<file path="src/rtl/farrow_nco_ctrl.sv">
// Interpolation controller feeding a Farrow interpolator: a modulo-1 NCO
// tags every forwarded sample with mu and flags true resampled outputs.
module farrow_nco_ctrl #(
    parameter int          STROBE_DLY = 4,
    parameter logic [16:0] STEP_RST   = 17'd16384
) (
    input  logic        clk,
    input  logic        rst,
    input  logic        enable_in,
    input  logic [15:0] data_in,
    input  logic [16:0] step_in,
    input  logic        step_load,
    input  logic        sync_in,
    output logic [15:0] data_out,
    output logic [15:0] mu_out,
    output logic        enable_out,
    output logic        strobe_out
);

    localparam logic [16:0] ONE     = 17'd16384;
    localparam logic [16:0] STEP_HI = 17'd32767;

    logic [16:0] acc_q, acc_d;
    logic [16:0] step_act_q, step_act_d;
    logic [16:0] step_pend_q, step_pend_d;
    logic [15:0] data_q, data_d;
    logic [15:0] mu_q, mu_d;
    logic        en_q;
    logic [16:0] ce;
    logic [16:0] step_clamped;
    logic        strobe_now;

    logic [STROBE_DLY:0] strb_sr_q;
    logic [STROBE_DLY:0] en_sr_q;

    always_comb begin
        ce         = sync_in ? 17'd0 : acc_q;
        strobe_now = (ce < ONE);

        step_clamped = step_in;
        if (step_in < ONE) begin
            step_clamped = ONE;
        end else if (step_in > STEP_HI) begin
            step_clamped = STEP_HI;
        end

        step_pend_d = step_load ? step_clamped : step_pend_q;
        step_act_d  = step_act_q;
        acc_d       = ce;
        data_d      = data_q;
        mu_d        = mu_q;

        if (enable_in) begin
            data_d = data_in;
            if (strobe_now) begin
                // Old step_act drives this update; the pending step takes over
                // only at a strobe so mu never jumps mid-interval.
                acc_d      = ce + step_act_q - ONE;
                mu_d       = {2'b00, ce[13:0]};
                step_act_d = step_pend_d;
            end else begin
                acc_d = ce - ONE;
            end
        end
    end

    always_ff @(posedge clk or posedge rst) begin
        if (rst) begin
            acc_q       <= '0;
            step_act_q  <= STEP_RST;
            step_pend_q <= STEP_RST;
            data_q      <= '0;
            mu_q        <= '0;
            en_q        <= 1'b0;
        end else begin
            acc_q       <= acc_d;
            step_act_q  <= step_act_d;
            step_pend_q <= step_pend_d;
            data_q      <= data_d;
            mu_q        <= mu_d;
            en_q        <= enable_in;
        end
    end

    // Stage 0 lines up with enable_out; the tail lines up with the Farrow output.
    always_ff @(posedge clk or posedge rst) begin
        if (rst) begin
            strb_sr_q[0] <= 1'b0;
            en_sr_q[0]   <= 1'b0;
        end else begin
            strb_sr_q[0] <= enable_in & strobe_now;
            en_sr_q[0]   <= enable_in;
        end
    end

    generate
        for (genvar gi = 1; gi <= STROBE_DLY; gi++) begin : g_dly
            always_ff @(posedge clk or posedge rst) begin
                if (rst) begin
                    strb_sr_q[gi] <= 1'b0;
                    en_sr_q[gi]   <= 1'b0;
                end else begin
                    strb_sr_q[gi] <= strb_sr_q[gi-1];
                    en_sr_q[gi]   <= en_sr_q[gi-1];
                end
            end
        end
    endgenerate

    assign data_out   = data_q;
    assign mu_out     = mu_q;
    assign enable_out = en_q;
    assign strobe_out = strb_sr_q[STROBE_DLY] & en_sr_q[STROBE_DLY];

endmodule
</file>
<file path="config.mk">
export PLATFORM = ihp-sg13g2
export DESIGN_NAME = farrow_nco_ctrl
export DESIGN_NICKNAME = d
export VERILOG_FILES = /design/src/rtl/farrow_nco_ctrl.sv
export SDC_FILE = /design/constraint.sdc
export NUM_CORES = 1
export LEC_CHECK = 0
export BUFFER_PORTS_ARGS = -buffer_cell sg13g2_buf_2
export CAP_MARGIN = 0
export CORE_UTILIZATION = 44
export CTS_CLUSTER_SIZE = 5
export DETAILED_ROUTE_END_ITERATION = 6
export GPL_TIMING_DRIVEN = 0
export PLACE_DENSITY = 0.64
export SETUP_SLACK_MARGIN = 0.02
export SLEW_MARGIN = 5
export SYNTH_ARGS = -nofsm -noshare
export SYNTH_HDL_FRONTEND = slang
export SYNTH_SLANG_ARGS = --single-unit
export TNS_END_PERCENT = 100
</file>
<file path="constraint.sdc">
create_clock -name clk -period 5.15 [get_ports clk]
set_input_delay 0.7725 -clock clk [delete_from_list [all_inputs] [get_ports clk]]
set_output_delay 0.7725 -clock clk [all_outputs]
set_load 0.1 [all_outputs]
</file>
* After elaboration in Yosys (flattened, before gate mapping)
Cells that the tools add are included.
** Word-level totals
- Logic and storage cells :: 30
- Register bits after elaboration :: 91
- Bits of input ports :: 38
- Output and inout port bits :: 34
** Cells by class
- Mux-type cells :: 6
- $lt $le $gt $ge :: 3
- Bitwise gates (word level) :: 2
- Reductions and logical operators :: 1
- Add/subtract/negate cells :: 3
** Operator list (count)
- $mux 17 :: 6
- $lt 17x15->1 const B :: 2
- $sub 17x15->17 const B :: 2
- $add 17x17->17 :: 1
- $gt 17x15->1 const B :: 1
- $and 1x1->1 :: 2
- $reduce_and 2->1 :: 1

* Longest topological paths before layout
- Word-level depth :: 5
- Depth in mapped cells :: 14

* Worst setup path before layout
Ideal clock, no wire load.
- Path kind :: input port to flip-flop
- Start :: input port sync_in
- End :: register acc_q[15]
- Setup slack :: 2768 ps
- Path buffers :: 2
- Arrival :: 2258 ps
- Stages on the path :: 12
- Setup time :: 124 ps
- Data required time :: 5026 ps
- Cell sequence :: buf_8 nand2b_2 mux2_1 xor2_1 o21ai_1 nor3_1 a221oi_1 nor3_2 a221oi_1 buf_2 nor2_1 or4_1
** On the way
- Cells in the longest elaborated chain, start to end :: 5
- Elaborated cells on any way between the ends :: 7
- Those cells by class :: add/sub (3); order compare (1); mux (3)
** RTL lines
- start, declared :: line 13 : input logic sync_in,
- $mux 17 * :: line 37 : ce = sync_in ? 17'd0 : acc_q;
- $add 17x17->17 :: line 58 : acc_d = ce + step_act_q - ONE;
- $sub 17x15->17 :: line 58
- $mux 17 :: line 55 : if (strobe_now) begin
- $mux 17 * :: line 53 : if (enable_in) begin
- net acc_d[15] :: line 23 : logic [16:0] acc_q, acc_d;
- end signal, assigned :: line 69 : acc_q <= '0;
- end signal, assigned :: line 76 : acc_q <= acc_d;
- end, declared :: line 23
The timed path passes the listed nets; every way through them passes the cells marked *.
A chain may end at the register's enable or synchronous reset.

* Worst setup path after layout
Ends and elaborated chain as after synthesis.

==> flow_summary.ini <==
[status]
status = finished, violations left
violations = max-fanout violations

[yosys]
avgSynthCellArea_um2 = 17.1
yosysWarningCount = 1
postSynth.topFlopCell = dfrbpq_1
netlist_instances = 525
yosysUniqueCellTypes = 34
yosys-top-cells-area = dfrbpq_1 (50%), mux2_1 (8.1%), o21ai_1 (5.0%)
synth_top_area_cell = dfrbpq_1
synthesis.area_um2 = 8990
synth_top_area_share_pct = 49.6
ys_ff_latch = 91
seq_area_frac_synth_pct = 49.6

[detailed_routing]
postRouteAntennaNets = 0
wl_metal2_um = 8640
first_pass_iters = 4
route.metal3.wl_um = 8370
drt-initial-drc-count = 233
drc = 0
wl_per_cell_um = 26.8
routed-wl-metal4_um = 492
viasPerCell = 6.21
route.vias.total = 4048
wl_um = 17500
dr.max_layer_used = Metal4

[clock_network]
cts.clk_slew.worst_paths_ns = 0.03
clockBufferDepth = 2
ctsHoldBuffers = 0
cts_max_level = 4
postCtsSetupBuffers = 0
clock_latency_ns = 0.30
cts_resized = 0
cts_root_buf = buf_8
cts_sinks = 91
tritoncts = built
cts_buffers = 17

[die]
taps = 0
initial_core_util_pct = 45.1
die_w_um = 178
die_h_um = 178
dieArea_um2 = 31700
core_um2 = 19900
row_count = 37
io_pins = 72

[sta]
drv_fanout = 1
rsz0062_at_grt = no
slew_viol_final = 0
slew_headroom_pct = 88.0
tightestPinTransition_ns = 0.301
max_freq_mhz = 390
tns_ns = 0
fin_crit_ns = 2.56
fin_skew_ns = 0.00736
hold_viol_final = 0
finalSetupViolations = 0
fin_crit_sh_pct = 49.7

[global_route]
gr-total-overflow = 0
antenna_found_initial = 0
grt_pass1_wl_um = 27300
grt_max_degree = 17
track_usage_pct = 7.66
grt_pass1_vias = 4312

[critical_path]
crit_fanout = 8
critPathCaptureType = flop
critPathRequiredTime_ns = 5.33
arrival_ns = 2.74
reg2reg_depth = 13
slowest_delay_ns = 0.26
cp.depth = 14
crit_path_start_kind = primary input
worst-path-buf-inv = 5
cp_slowest_cell = a22oi_1
crit_chain = buf_8, buf_8, buf_1, inv_1, nand3_1, a22oi_1, a22oi_1, nand2_2, a221oi_1, nor3_2, a221oi_1, buf_2, nor2_1, or4_1
cp_top_family = compound AO/OA/AOI/OAI gates
path_class = primary input to flop

[cells_and_area]
fin_cells = 652
area_growth_pct = 18.5
final_cell_mix = dfrbpq_1 (91), buf_2 (72), buf_1 (66), o21ai_1 (50), nand2_1 (50)
antenna_cells = 0
drive_above_1_share_pct = 16.4
finalNetCount = 687
fill_cells = 1102
mostFrequentLayoutCell = dfrbpq_1

[power]
peakVddDrop_mv = 5.45
power_density_nw_per_um2 = 258
p_leak_uw = 0.655

[job]
maxCapViolCount = 0

[worst_hold_path]
min_path_cells = 0
hp-class = flop to flop

[placement]
finalWeightedCongestion = 0.502
portBuffers = 67
dpl.cell_count = 630
dpl.hpwl_um = 13500
[report_power, final]
group	switching [µW]	total, µW	internal (µW)
clock network	223	691	468
registers	47.9	1170	1120
logic	549	883	334
total	819	2740	1920
[flip-flops by register name, indices dropped and copies added, names as in the netlist]
signal	count
en_sr_q	5
strb_sr_q	5
data_out	16
step_pend_q	17
mu_out	14
acc_q	17
step_act_q	17
[area by class of cell]
class / count / area [µm²] / area share (%)
plain buffers: 46 / 497 / 4.67
clock buffers: 17 / 749 / 7.03
clock inverters: 5 / 27.2 / 0.255
inverters: 17 / 92.5 / 0.869
multi-input cells: 370 / 3940 / 37.0
flip-flops and latches: 91 / 4460 / 41.8
tie cells: 2 / 14.5 / 0.136
repair buffers: 104 / 876 / 8.23
[metal layers]
metal | GRT usage [%] | up-vias
Metal1 | - | 2097
Metal2 | 18.1 | 1877
Metal3 | 13.0 | 74
Metal4 | 0 | 0
Metal5 | 0 | -
[final timing paths]
path                                                 from                        end  slack (ns)
worst min-delay path                 en_sr_q[1]$_DFF_PP0_       en_sr_q[2]$_DFF_PP0_        0.19
max in group asynchronous                             rst        acc_q[10]$_DFF_PP0_        3.51
worst min register to register       en_sr_q[1]$_DFF_PP0_       en_sr_q[2]$_DFF_PP0_        0.19
worst max-delay path                              sync_in        acc_q[15]$_DFF_PP0_        2.59
min in group asynchronous                             rst  step_act_q[5]$_DFFE_PP0P_        0.95
worst max register to register  step_act_q[1]$_DFFE_PP0P_        acc_q[15]$_DFF_PP0_        2.83
[per-stage QoR]
step	total power (µW)	worst slack, ns	util, %	hold slack [ns]	instance area [µm²]
after floorplan	1870	2.60	-	0.184	9000
after global placement	2020	1.91	48.2	0.185	9610
after detailed placement	2050	2.32	49.5	0.184	9880
after CTS	2750	2.64	53.4	0.190	10700
after global routing	2860	2.44	53.4	0.187	10700
final	2740	2.59	53.4	0.191	10700
[cells in the mapped netlist, drive strengths merged, types with 13 or more instances]
| library cell | instances |
|---|---|
| xnor2 | 25 |
| nand3 | 14 |
| nand2 | 52 |
| nor2b | 18 |
| a22oi | 13 |
| xor2 | 16 |
| o21ai | 50 |
| buf | 46 |
| nor2 | 45 |
| dfrbpq | 91 |
| a21oi | 39 |
| inv | 17 |
| mux2 | 40 |
[logic make-up (layout without fill, tap and decap cells)]
kind of cell	after synthesis	after routing	share of synthesized area [%]
and+or+nand+nor	171	171	16.1
muxes	40	40	8.07
xor gates and xnor gates	41	41	6.62
buffers and inverters	63	189	6.56
other	1	2	0.0807
DFF	91	91	49.6
AOI/OAI and AO/OA	118	118	13.0
(Power assumes the default switching activity.)
